$ cat src/rtl/alu_pkg.sv
`default_nettype none
// ============================================================================
// Package : alu_pkg
// Brief   : ALU function codes, illegal-result constant, legal-code check.
// Rev     : 1.0
// ============================================================================
package alu_pkg;

  localparam logic [3:0] ALU_ADD  = 4'b0000;
  localparam logic [3:0] ALU_SUB  = 4'b1000;
  localparam logic [3:0] ALU_SLL  = 4'b0001;
  localparam logic [3:0] ALU_SLT  = 4'b0010;
  localparam logic [3:0] ALU_SLTU = 4'b0011;
  localparam logic [3:0] ALU_XOR  = 4'b0100;
  localparam logic [3:0] ALU_SRL  = 4'b0101;
  localparam logic [3:0] ALU_SRA  = 4'b1101;
  localparam logic [3:0] ALU_OR   = 4'b0110;
  localparam logic [3:0] ALU_AND  = 4'b0111;
  localparam logic [3:0] ALU_LUI  = 4'b1001;

  localparam logic [31:0] ALU_ILLEGAL_RESULT = 32'hDEADBEEF;

  function automatic logic alu_fun_legal(input logic [3:0] fun);
    logic ok;
    case (fun)
      ALU_ADD, ALU_SUB, ALU_SLL, ALU_SLT, ALU_SLTU, ALU_XOR,
      ALU_SRL, ALU_SRA, ALU_OR, ALU_AND, ALU_LUI: ok = 1'b1;
      default:                                    ok = 1'b0;
    endcase
    return ok;
  endfunction

endpackage
`default_nettype wire

$ cat src/rtl/alu_arbiter_if.sv
`default_nettype none
// ============================================================================
// Interface : alu_arbiter_if
// Brief     : One requester channel: request handshake plus response slot.
// Rev       : 1.0
// ============================================================================
interface alu_arbiter_if #(
  parameter int WIDTH = 32
);
  logic             req_valid;
  logic             req_ready;
  logic [WIDTH-1:0] req_srcA;
  logic [WIDTH-1:0] req_srcB;
  logic [3:0]       req_fun;
  logic             rsp_valid;
  logic             rsp_ready;
  logic [WIDTH-1:0] rsp_result;
  logic             rsp_err;

  modport master (
    output req_valid, req_srcA, req_srcB, req_fun, rsp_ready,
    input  req_ready, rsp_valid, rsp_result, rsp_err
  );

  modport slave (
    input  req_valid, req_srcA, req_srcB, req_fun, rsp_ready,
    output req_ready, rsp_valid, rsp_result, rsp_err
  );
endinterface
`default_nettype wire

$ cat src/rtl/alu_rr_arb2.sv
`default_nettype none
// ============================================================================
// Module : alu_rr_arb2
// Brief  : Two-way round-robin grant; a tie goes to the requester not granted last.
// Rev    : 1.0
// ============================================================================
module alu_rr_arb2 (
  input  logic clk,
  input  logic rst,
  input  logic elig0,
  input  logic elig1,
  output logic grant0,
  output logic grant1
);
  // r_last_grant = 1 means requester 1 was granted most recently
  logic r_last_grant;

  assign grant0 = elig0 && (!elig1 || r_last_grant);
  assign grant1 = elig1 && (!elig0 || !r_last_grant);

  always_ff @(posedge clk or posedge rst) begin
    if (rst) begin
      r_last_grant <= 1'b1;
    end else if (grant0) begin
      r_last_grant <= 1'b0;
    end else if (grant1) begin
      r_last_grant <= 1'b1;
    end
  end
endmodule
`default_nettype wire

$ cat src/rtl/alu_arbiter.sv
`default_nettype none
// ============================================================================
// Module : alu_arbiter
// Brief  : Shares one combinational ALU between two requesters with response slots.
//          Optional macro ALU_ARB_ILLEGAL_CHK_EN enables illegal fun-code flagging.
// Rev    : 1.0
// ============================================================================
module alu_arbiter
  import alu_pkg::*;
#(
  parameter int WIDTH = 32
) (
  input  logic             clk,
  input  logic             rst,
  alu_arbiter_if.slave     ch0,
  alu_arbiter_if.slave     ch1,
  output logic [WIDTH-1:0] alu_srcA,
  output logic [WIDTH-1:0] alu_srcB,
  output logic [3:0]       alu_fun,
  input  logic [WIDTH-1:0] alu_result
);
  logic             w_elig0, w_elig1;
  logic             w_grant0, w_grant1;
  logic             w_illegal;
  logic             r_rsp0_valid, r_rsp1_valid;
  logic [WIDTH-1:0] r_rsp0_result, r_rsp1_result;
  logic             r_rsp0_err, r_rsp1_err;

  // A slot draining this cycle can accept a new result on the same edge
  assign w_elig0 = ch0.req_valid && (!r_rsp0_valid || ch0.rsp_ready);
  assign w_elig1 = ch1.req_valid && (!r_rsp1_valid || ch1.rsp_ready);

  alu_rr_arb2 u_arb (
    .clk    (clk),
    .rst    (rst),
    .elig0  (w_elig0),
    .elig1  (w_elig1),
    .grant0 (w_grant0),
    .grant1 (w_grant1)
  );

  assign ch0.req_ready  = w_grant0;
  assign ch1.req_ready  = w_grant1;
  assign ch0.rsp_valid  = r_rsp0_valid;
  assign ch1.rsp_valid  = r_rsp1_valid;
  assign ch0.rsp_result = r_rsp0_result;
  assign ch1.rsp_result = r_rsp1_result;
  assign ch0.rsp_err    = r_rsp0_err;
  assign ch1.rsp_err    = r_rsp1_err;

  always_comb begin
    alu_srcA = '0;
    alu_srcB = '0;
    alu_fun  = ALU_ADD;
    if (w_grant0) begin
      alu_srcA = ch0.req_srcA;
      alu_srcB = ch0.req_srcB;
      alu_fun  = ch0.req_fun;
    end else if (w_grant1) begin
      alu_srcA = ch1.req_srcA;
      alu_srcB = ch1.req_srcB;
      alu_fun  = ch1.req_fun;
    end
  end

`ifdef ALU_ARB_ILLEGAL_CHK_EN
  assign w_illegal = !alu_fun_legal(alu_fun);
`else
  assign w_illegal = 1'b0;
`endif

  always_ff @(posedge clk or posedge rst) begin
    if (rst) begin
      r_rsp0_valid  <= 1'b0;
      r_rsp0_result <= '0;
      r_rsp0_err    <= 1'b0;
    end else if (w_grant0) begin
      r_rsp0_valid  <= 1'b1;
      r_rsp0_result <= alu_result;
      r_rsp0_err    <= w_illegal;
    end else if (ch0.rsp_ready) begin
      r_rsp0_valid  <= 1'b0;
    end
  end

  always_ff @(posedge clk or posedge rst) begin
    if (rst) begin
      r_rsp1_valid  <= 1'b0;
      r_rsp1_result <= '0;
      r_rsp1_err    <= 1'b0;
    end else if (w_grant1) begin
      r_rsp1_valid  <= 1'b1;
      r_rsp1_result <= alu_result;
      r_rsp1_err    <= w_illegal;
    end else if (ch1.rsp_ready) begin
      r_rsp1_valid  <= 1'b0;
    end
  end
endmodule
`default_nettype wire

$ cat src/flat_wrapper.sv
// flat-port wrapper written by rule: the top's interface ports become plain ports
module alu_arbiter_flat import alu_pkg::*;
#(
  parameter int WIDTH = 32
)
  (clk, rst, alu_srcA, alu_srcB, alu_fun, alu_result, ch0_req_valid, ch0_req_srcA, ch0_req_srcB, ch0_req_fun, ch0_rsp_ready, ch0_req_ready, ch0_rsp_valid, ch0_rsp_result, ch0_rsp_err, ch1_req_valid, ch1_req_srcA, ch1_req_srcB, ch1_req_fun, ch1_rsp_ready, ch1_req_ready, ch1_rsp_valid, ch1_rsp_result, ch1_rsp_err);
  alu_arbiter_if #(.WIDTH(WIDTH)) ch0_i ();
  alu_arbiter_if #(.WIDTH(WIDTH)) ch1_i ();
  input  logic clk;
  input  logic rst;
  output logic [WIDTH-1:0] alu_srcA;
  output logic [WIDTH-1:0] alu_srcB;
  output logic [3:0] alu_fun;
  input  logic [WIDTH-1:0] alu_result;
  input wire logic [$bits(ch0_i.req_valid)-1:0] ch0_req_valid;
  input wire logic [$bits(ch0_i.req_srcA)-1:0] ch0_req_srcA;
  input wire logic [$bits(ch0_i.req_srcB)-1:0] ch0_req_srcB;
  input wire logic [$bits(ch0_i.req_fun)-1:0] ch0_req_fun;
  input wire logic [$bits(ch0_i.rsp_ready)-1:0] ch0_rsp_ready;
  output wire logic [$bits(ch0_i.req_ready)-1:0] ch0_req_ready;
  output wire logic [$bits(ch0_i.rsp_valid)-1:0] ch0_rsp_valid;
  output wire logic [$bits(ch0_i.rsp_result)-1:0] ch0_rsp_result;
  output wire logic [$bits(ch0_i.rsp_err)-1:0] ch0_rsp_err;
  input wire logic [$bits(ch1_i.req_valid)-1:0] ch1_req_valid;
  input wire logic [$bits(ch1_i.req_srcA)-1:0] ch1_req_srcA;
  input wire logic [$bits(ch1_i.req_srcB)-1:0] ch1_req_srcB;
  input wire logic [$bits(ch1_i.req_fun)-1:0] ch1_req_fun;
  input wire logic [$bits(ch1_i.rsp_ready)-1:0] ch1_rsp_ready;
  output wire logic [$bits(ch1_i.req_ready)-1:0] ch1_req_ready;
  output wire logic [$bits(ch1_i.rsp_valid)-1:0] ch1_rsp_valid;
  output wire logic [$bits(ch1_i.rsp_result)-1:0] ch1_rsp_result;
  output wire logic [$bits(ch1_i.rsp_err)-1:0] ch1_rsp_err;
  assign ch0_i.req_valid = ch0_req_valid;
  assign ch0_i.req_srcA = ch0_req_srcA;
  assign ch0_i.req_srcB = ch0_req_srcB;
  assign ch0_i.req_fun = ch0_req_fun;
  assign ch0_i.rsp_ready = ch0_rsp_ready;
  assign ch0_req_ready = ch0_i.req_ready;
  assign ch0_rsp_valid = ch0_i.rsp_valid;
  assign ch0_rsp_result = ch0_i.rsp_result;
  assign ch0_rsp_err = ch0_i.rsp_err;
  assign ch1_i.req_valid = ch1_req_valid;
  assign ch1_i.req_srcA = ch1_req_srcA;
  assign ch1_i.req_srcB = ch1_req_srcB;
  assign ch1_i.req_fun = ch1_req_fun;
  assign ch1_i.rsp_ready = ch1_rsp_ready;
  assign ch1_req_ready = ch1_i.req_ready;
  assign ch1_rsp_valid = ch1_i.rsp_valid;
  assign ch1_rsp_result = ch1_i.rsp_result;
  assign ch1_rsp_err = ch1_i.rsp_err;
  alu_arbiter #(.WIDTH(WIDTH)) u_core (.clk(clk), .rst(rst), .ch0(ch0_i), .ch1(ch1_i), .alu_srcA(alu_srcA), .alu_srcB(alu_srcB), .alu_fun(alu_fun), .alu_result(alu_result));
endmodule
$ cat config.mk
export PLATFORM = asap7
export DESIGN_NAME = alu_arbiter_flat
export DESIGN_NICKNAME = d
export VERILOG_FILES = /design/src/rtl/alu_pkg.sv /design/src/rtl/alu_arbiter_if.sv /design/src/rtl/alu_rr_arb2.sv /design/src/rtl/alu_arbiter.sv /design/src/flat_wrapper.sv
export SDC_FILE = /design/constraint.sdc
export NUM_CORES = 1
export LEC_CHECK = 0
export BUFFER_PORTS_ARGS = -buffer_cell BUFx4_ASAP7_75t_R
export CORE_UTILIZATION = 47
export CORNER = BC
export CTS_CLUSTER_SIZE = 12
export DETAILED_ROUTE_END_ITERATION = 16
export GPL_ROUTABILITY_DRIVEN = 0
export GPL_TIMING_DRIVEN = 0
export PLACE_DENSITY = 0.95
export SYNTH_ARGS = -nofsm -noshare
export SYNTH_HDL_FRONTEND = slang
export SYNTH_SLANG_ARGS = --single-unit
$ cat constraint.sdc
# times in ps, capacitances in fF
create_clock -name clk -period 370 [get_ports clk]
set_input_delay 0 -clock clk [delete_from_list [all_inputs] [get_ports clk]]
set_output_delay 0 -clock clk [all_outputs]
set_load 3 [all_outputs]
==> results summary, run 1 <==
The flow ran to the end, and the final reports show no timing, DRC or antenna violations. In the global route stage, M3 resource usage came out at 31.5%. The fraction of layout cells with a size suffix above 1 came out at 65.8%. The M4 global-route usage came out at 11.8%.

The floorplan die width came out at 12.9 um. The starting density of the core is 47.6%. The setup-violating endpoint count in the final report is 0. Global routing finished with a remaining overflow of 0. The leading cell type in the layout, fill and taps excluded is BUFx4. At the worst endpoint, the required time is 370 ps. The synthesis-to-finish area growth is 79.9%.

The insertion delay of the later-clocked pin in the worst-skew pair came out at 46 ps. The HPWL after detailed placement came out at 1790 um. The number of failing hold endpoints at the final stage came out at 0. The clock slew at the register clock pins of the worst setup and hold paths came out at 16 ps. The fmax came out at 3870 MHz. In this run the tightest slew margin relative to its limit is 66.7%. The worst setup path is of the reg2out kind.

Entering global routing, the biggest net connects 40 pins. The overall global routing resource usage is 16.3%. The synthesized area per cell is 0.145 sq um.

The TritonCTS clock tree is done. Input and output buffers added on the ports amount to 309. The critical-path maximum fanout came out at 10. The global-route wire length before repair is 3330 um.

The count of antenna-violating nets left after detailed routing came out at 0. The post-route clock period utilization came out at 69.8%. Timing analysis after detailed placement gives a worst setup slack of 167 ps. The worst voltage drop across the vdd grid is 7.54 mV. After global routing, the most crowded layer is M3. The minimum period implied by the final worst setup slack came out at 258 ps. The worst-case hold slack is 0.202 ps. The final total power came out at 1.30 mW.

The worst endpoint data arrival time came out at 258 ps. The filler cell count came out at 443. The number of levels in the clock H-tree is 3. The TritonCTS sink count is 67. Setup repair after global routing left no endpoint under its margin. Pin placement for this block handled 312 I/O pins. The number of antenna diodes in the final layout is 0. Across all setup checks in the final design, the least slack found is 112 ps. In the layout the commonest cells are 318 x BUFx4, 103 x BUFx2, 68 x INVx1. The leakage component of the power came out at 54.7 nW.

The overall routed net length is 2240 um. Max-cap violations in this run came to 0. The min-delay analysis places its worst path in the category in2async. For this design, the slowest cell found on the critical path is DFFASRHQNx1. The slew at the pin with the worst max-slew slack is 107 ps. The detailed router's first-iteration violation count is 108. For this run, the register share of the synthesized area comes to 45.6%. The gate count after technology mapping came out at 384.

The maximum count of clock buffers along a single path is 2. The maximum single-stage delay on the critical path is 52 ps. In this run the vertical extent of the chip is 12.9 um. The number of global-route vias before repair was 6,223. After the last flow step, the layout net total stands at 1,020.

The floorplan step defined a core boundary enclosing 117 sq um. The floorplan has 40 rows. In the global route stage, M2 resource usage came out at 28.6%. Dividing the detail-routed wire length by the instance count gives 2.41 um. The power per standard cell area came out at 12,900 mW/mm^2. The max-slew violation total from the final report is 0. STA classifies the critical path endpoint as an output port.

The distinct cell type count after synthesis came out at 17. The floorplan step defined a die boundary enclosing 166 sq um. The number of register bits inferred by synthesis is 67. The kind of cell adding the most delay to the critical path is buffers and inverters. Clock skew on the completed layout was measured at 2.61 ps. After detailed routing, the number of remaining DRC violations is 0.

The clock root buffer is BUFx4. The element type at the critical path start is a flip-flop. The sum of negative setup slack came out at 0 ps. The number of buffers added by the clock tree synthesis step is 9. Traced cell by cell, the critical path runs through OA21x2, OAI21x1, INVx2, BUFx3, BUFx3, AO22x2, BUFx4. The via density per instance came out at 6.70. The summed instance area of the synthesized netlist is 55.8 sq um. The number of synthesis warnings came out at 1. The number of detailed-routing iterations run before antenna repair is 4. The library cell appearing most often on the critical path is BUFx3. The final route contains 6,235 vias. Together, buffers and inverters on the worst path number 4.
[cell families after synthesis]
| logic type | after synthesis | synth area share [%] |
|---|---|---|
| AOI/OAI and AO/OA | 171 | 36.2 |
| buffers and inverters | 111 | 12.8 |
| and+or+nand+nor | 33 | 5.28 |
| DFF | 67 | 45.6 |
| other | 2 | 0.157 |
[sequential cells by signal, indices dropped and copies added (netlist names)]
| signal | flops |
|---|---|
| u_core.ch0.rsp_result | 32 |
| u_core.ch1.rsp_result | 32 |
| u_core.ch0.rsp_valid | 1 |
| u_core.ch1.rsp_valid | 1 |
| u_core.u_arb.r_last_grant | 1 |
[per-layer routing]
layer	up-vias	part of all wire [%]	wire length, um
M4	209	19	435
M7	-	0.18	4
M2	3107	25	562
M6	2	0	0
M5	6	9.7	217
M1	2201	-	-
M3	710	45	1020
[worst min-delay path: cells and delay by family]
kind	cells	cell delay (ps)
buf+inv	4	74
[synthesized netlist by cell type (all sizes together)]
cell type	instances	area (sq um)
OA21	33	3.37
TIELO	1	0.0437
AO22	68	9.65
AO21	34	2.97
OA211	33	3.85
INV	70	3.08
BUF	41	4.05
OAI21	3	0.350
NOR2	1	0.146
TIEHI	1	0.0437
DFFASRHQN	67	25.4
OR3	32	2.80
[cell type report]
class / count / area (sq um) / share of cell area, %
Tap cell: 80 / 2.33 / 2.33
Inverter: 70 / 3.09 / 3.08
Clock inverter: 2 / 0.160 / 0.160
Multi-Input combinational cell: 204 / 23.1 / 23.1
Tie cell: 69 / 3.02 / 3.01
Sequential cell: 67 / 25.4 / 25.3
Clock buffer: 14 / 1.87 / 1.86
Buffer: 41 / 4.05 / 4.04
Timing Repair Buffer: 384 / 37.3 / 37.1
[path summary, 6_finish.rpt]
check / start / endpoint / slack [ps] / cells after the start
setup / recovery: u_core.ch1.rsp_valid / alu_srcB[24] / 112 / 7
setup reg to reg: u_core.u_arb.r_last_grant / u_core.ch0.rsp_result[18] / 179 / 7
min in group clk: alu_result[2] / u_core.ch1.rsp_result[2] / 6 / 4
hold reg to reg: u_core.ch1.rsp_result[1] / u_core.ch1.rsp_result[1] / 48 / 2
hold / removal: rst / u_core.ch1.rsp_result[23] / 0.2 / 4
max in group asynchronous: rst / u_core.ch1.rsp_result[7] / 304 / 5
[where the power goes]
group          internal, mW  switching (mW)
clock network         0.131           0.100
registers             0.338          0.0234
logic                 0.384           0.322
[per-stage QoR]
| stage | instance area, sq um | instances | utilization (%) |
|---|---|---|---|
| 2_1_floorplan | 58.7 | 451 | - |
| 3_3_place_gp | 92.6 | 840 | 79.0 |
| 3_5_place_dp | 92.9 | 841 | 79.2 |
| 4_1_cts | 100 | 930 | 85.5 |
| 5_1_grt | 100 | 931 | 85.6 |
| 6_report | 100 | 931 | 85.6 |
[what timing repair did]
item,CTS,global route
hold endpoints to repair,94,2
setup buffers,0,0
gates resized for setup,0,0
hold buffers,73,1
Note: power is estimated with default switching activity, not from simulation.
==> inputs of run 2 (changes only) <==
- ABC_AREA: unset -> 1
- PLACE_DENSITY: 0.95 -> 0.94
- clock period: 370 -> 270 ps (I/O delays scaled with it)
==> results summary, run 2 <==
Result of the run: complete, no violations (unchanged). The maximum count of clock buffers along a single path came out at 2 (unchanged). The main flop type after synthesis was DFFASRHQNx1 (unchanged).

The post-synthesis sequential area ratio was 36.5% (was 45.6%). The cell accounting for the most synthesized area is NAND2x1 (was DFFASRHQNx1). The kind of cell adding the most delay to the critical path was buffers and inverters (unchanged).

The critical path class is reg2out (unchanged). The I/O pin total is 312 (unchanged). The global-route wire length before repair is 3530 um (was 3330 um). The number of detailed-routing iterations run before antenna repair came out at 4 (unchanged). The clock root buffer is BUFx4 (unchanged). The HPWL after detailed placement came to 1750 um (was 1790 um). Ranking of synthesized cells by area: NAND2x1 42%, DFFASRHQNx1 36%, OAI21x1 11% (was DFFASRHQNx1 46%, AO22x2 13%, OA211x2 6.9%). The power per standard cell area was 15,600 mW/mm^2 (was 12,900 mW/mm^2). The count of antenna-violating nets left after detailed routing is 0 (unchanged). The leading cell type in the layout, fill and taps excluded is NAND2x1 (was BUFx4). The number of nets at the end of the flow came out at 1,285 (was 1,020). The detailed router's first-iteration violation count is 121 (was 108). The cell with the most instances after synthesis was NAND2x1 (was INVx1).

The register area was 25.4 sq um (unchanged). The maximum single-stage delay on the critical path came out at 47 ps (was 52 ps). The number of synthesis warnings is 1 (unchanged). The clock slew at the register clock pins of the worst setup and hold paths came to 16 ps (about the same). The post-detailed-route wirelength per cell is 1.95 um (was 2.41 um).

The endpoint class of the critical path was an output port (unchanged). The relative slew slack came out at 60.8% (was 66.7%). The leakage component of the power is 70.3 nW (was 54.7 nW).

The final total power came to 1.86 mW (was 1.30 mW). The number of instances in the placed design came out at 1,050 (was 841). The number of levels in the clock H-tree came out at 3 (unchanged). The switching power of the nets came to 761 uW (was 445 uW). The floorplan die height is 14.2 um (was 12.9 um). The DRC violation count after routing is 0 (unchanged).

The area of the multi-input gates is 37.5 sq um (was 23.1 sq um). The insertion delay of the later-clocked pin in the worst-skew pair is 46 ps (about the same). The sum of buffers and inverters on the critical path is 6 (was 4). The critical-path maximum fanout was 10 (unchanged). The minimum period implied by the final worst setup slack is 258 ps.

The setup-violating endpoint count in the final report is 0 (unchanged). The minimum setup slack in the final design came out at 12.2 ps (was 112 ps). The distinct cell type count after synthesis came out at 12 (was 17). The final antenna diode count came to 0 (unchanged). The overall routed net length is 2350 um (was 2240 um). The number of placement rows came out at 44 (was 40). The worst setup skew after layout is 2.63 ps (was 2.61 ps).

The share of the synthesized area in the top cell type came to 41.7% (was 45.6%). Most instantiated cells after synthesis: 332 x NAND2x1, 72 x INVx1, 67 x DFFASRHQNx1 (was 69 x INVx1, 67 x DFFASRHQNx1, 50 x AO22x2). The maximum number of pins on one net before global-route repair is 36 (was 40). The switching part of the total power is 40.9% (was 34.3%). The post-placement setup slack came out at 75.9 ps (was 167 ps). The worst endpoint data arrival time was 258 ps (about the same). The number of maximum-capacitance violations came out at 0 (unchanged). The post-route clock period utilization came out at 95.5%. The number of buffers added by the clock tree synthesis step is 9 (unchanged).

The slew at the pin with the worst max-slew slack came out at 126 ps (was 107 ps). The synthesized area per cell is 0.119 sq um (was 0.145 sq um). The TritonCTS sink count is 67 (unchanged).

The critical-path cell with the highest stage delay is DFFASRHQNx1 (unchanged). Setup repair after global routing missed its margin: false (unchanged). The number of buffers added for setup after CTS is 0 (unchanged). The setup slack on the worst flop-to-flop path came out at 52 ps (was 179 ps).

The overall global routing resource usage is 14.2% (was 16.3%). The worst voltage drop across the vdd grid came out at 5.30 mV (was 7.54 mV). The number of global-route vias before repair is 6,739 (was 6,223). The floorplan die width came to 14.2 um (was 12.9 um). The number of standard cells in the final layout excluding fillers is 1,203 (was 931). The filler cell count is 657 (was 443). The full die area is 201 sq um (was 166 sq um). The number of register bits inferred by synthesis is 67 (unchanged). The total core area came out at 144 sq um (was 117 sq um).

The TritonCTS clock tree was done (unchanged). The starting density of the core came out at 48.5% (was 47.6%). The number of failing hold endpoints at the final stage is 0 (unchanged). The total of buffers placed on input and output ports came out at 309 (unchanged). The number of gates resized after CTS is 0 (unchanged). The gate count after technology mapping came out at 585 (was 384). The via density per instance came out at 5.85 (was 6.70). The synthesis-to-finish area growth is 70.6% (was 79.9%). The clock power share came to 15.3% (was 17.8%). Most frequent cells in the layout: 332 x NAND2x1, 318 x BUFx4, 157 x BUFx2 (was 318 x BUFx4, 103 x BUFx2, 68 x INVx1).

The total overflow reported by the global router came out at 0 (unchanged). The share of power burned in registers is 25.9% (was 27.8%). The proportion of register bits with asynchronous set or reset after synthesis was 100% (unchanged). The total vias in the final route came out at 7,037 (was 6,235).

The path type of the worst min-delay path is in2reg (was in2async). The fraction of layout cells with a size suffix above 1 came out at 45.0% (was 65.8%). Ordered cell list for the critical path: OAI21x1, BUFx2, BUFx3, INVx1, AOI21x1, BUFx3, BUFx6f, NAND2x1, NAND2x1, BUFx4 (was OA21x2, OAI21x1, INVx2, BUFx3, BUFx3, AO22x2, BUFx4).

The part of the total power dissipated in combinational logic came out at 58.8% (was 54.4%). The fmax came out at 3880 MHz. The internal power consumption is 1.10 mW (was 853 uW).

The max-slew violation total from the final report is 0 (unchanged). The summed instance area of the synthesized netlist came to 69.7 sq um (was 55.8 sq um). The sum of negative setup slack is 0 ps (unchanged).

The data required time at the worst endpoint is 270 ps (was 370 ps). The element type at the critical path start is a flip-flop (unchanged).
-- run 2: changes by cell type after synthesis, sizes merged --
cell   previous run  this run
NAND2             0       332
AO22             68         0
OAI21             3        66
OA21             33         0
OA211            33         0
OR3              32         0
AO21             34         3
AOI21             0         3
BUF              41        38
INV              70        72
NOR2              1         2
-- run 2: layer usage --
layer	part of all wire [%]	GRT usage (%)	wire (um)
M2	30	28.7	713
M3	48	29.2	1130
M4	14	5.90	332
M5	7.4	5.51	174
M6	0	0	0
M7	0	0	0
-- run 2: worst paths after layout --
kind | startpoint | endpoint | cells after the start
setup / recovery | u_core.ch1.rsp_valid | alu_srcB[12] | 10
hold / removal | ch0_rsp_ready | u_core.ch0.rsp_valid | 5
setup reg to reg | u_core.ch1.rsp_valid | u_core.ch0.rsp_result[24] | 10
max in group asynchronous | rst | u_core.ch1.rsp_result[29] | 5
min in group asynchronous | rst | u_core.ch1.rsp_result[14] | 4
hold reg to reg | u_core.ch1.rsp_result[4] | u_core.ch1.rsp_result[4] | 3
-- run 2: power by group through the flow --
stage          Sequential (mW)  Clock [mW]  Combinational, mW
2_1_floorplan            0.487           0              0.605
3_3_place_gp             0.489           0               1.03
3_5_place_dp             0.488           0               1.04
4_1_cts                  0.480       0.283               1.09
5_1_grt                  0.485       0.295               1.13
6_report                 0.481       0.284               1.09
-- run 2: cell families after synthesis --
kind of cell,after synthesis,synth area share (%)
other,2,0.126
buffers and inverters,110,9.56
AOI/OAI and AO/OA,72,11.9
DFF,67,36.5
and+or+nand+nor,334,41.9
-- run 2: repair_timing --
item                                   CTS  global route
endpoints found under the hold margin   99             0
hold buffers                           138             0
setup endpoints to repair                0             0
-- run 2: final cells by class --
type / instances / area share (%)
multi-input cells: 406 / 31.6
clock inverters: 3 / 0.209
inverters: 72 / 2.66
tie cells: 69 / 2.54
repair buffers: 448 / 35.3
flip-flops and latches: 67 / 21.4
plain buffers: 38 / 2.96
well taps: 88 / 2.16
clock buffers: 12 / 1.26
-- run 2: stage by stage --
step	cell area, sq um	hold slack [ps]	utilization [%]
3_5_place_dp	107	21.0	74.5
4_1_cts	119	0.224	82.7
3_3_place_gp	107	20.9	74.3
6_report	119	2.71	82.7
2_1_floorplan	72.6	1.54	-
5_1_grt	119	2.31	82.7
-- run 2: worst reg2reg max path, stage by stage, from the launching register on --
cell and delay (ps):
DFFASRHQNx1 47, OAI21x1 13, BUFx2 16, BUFx3 19, INVx1 10, AOI21x1 13
BUFx3 30, BUFx6f 24, NAND2x1 13, BUFx2 16, NAND2x1 7
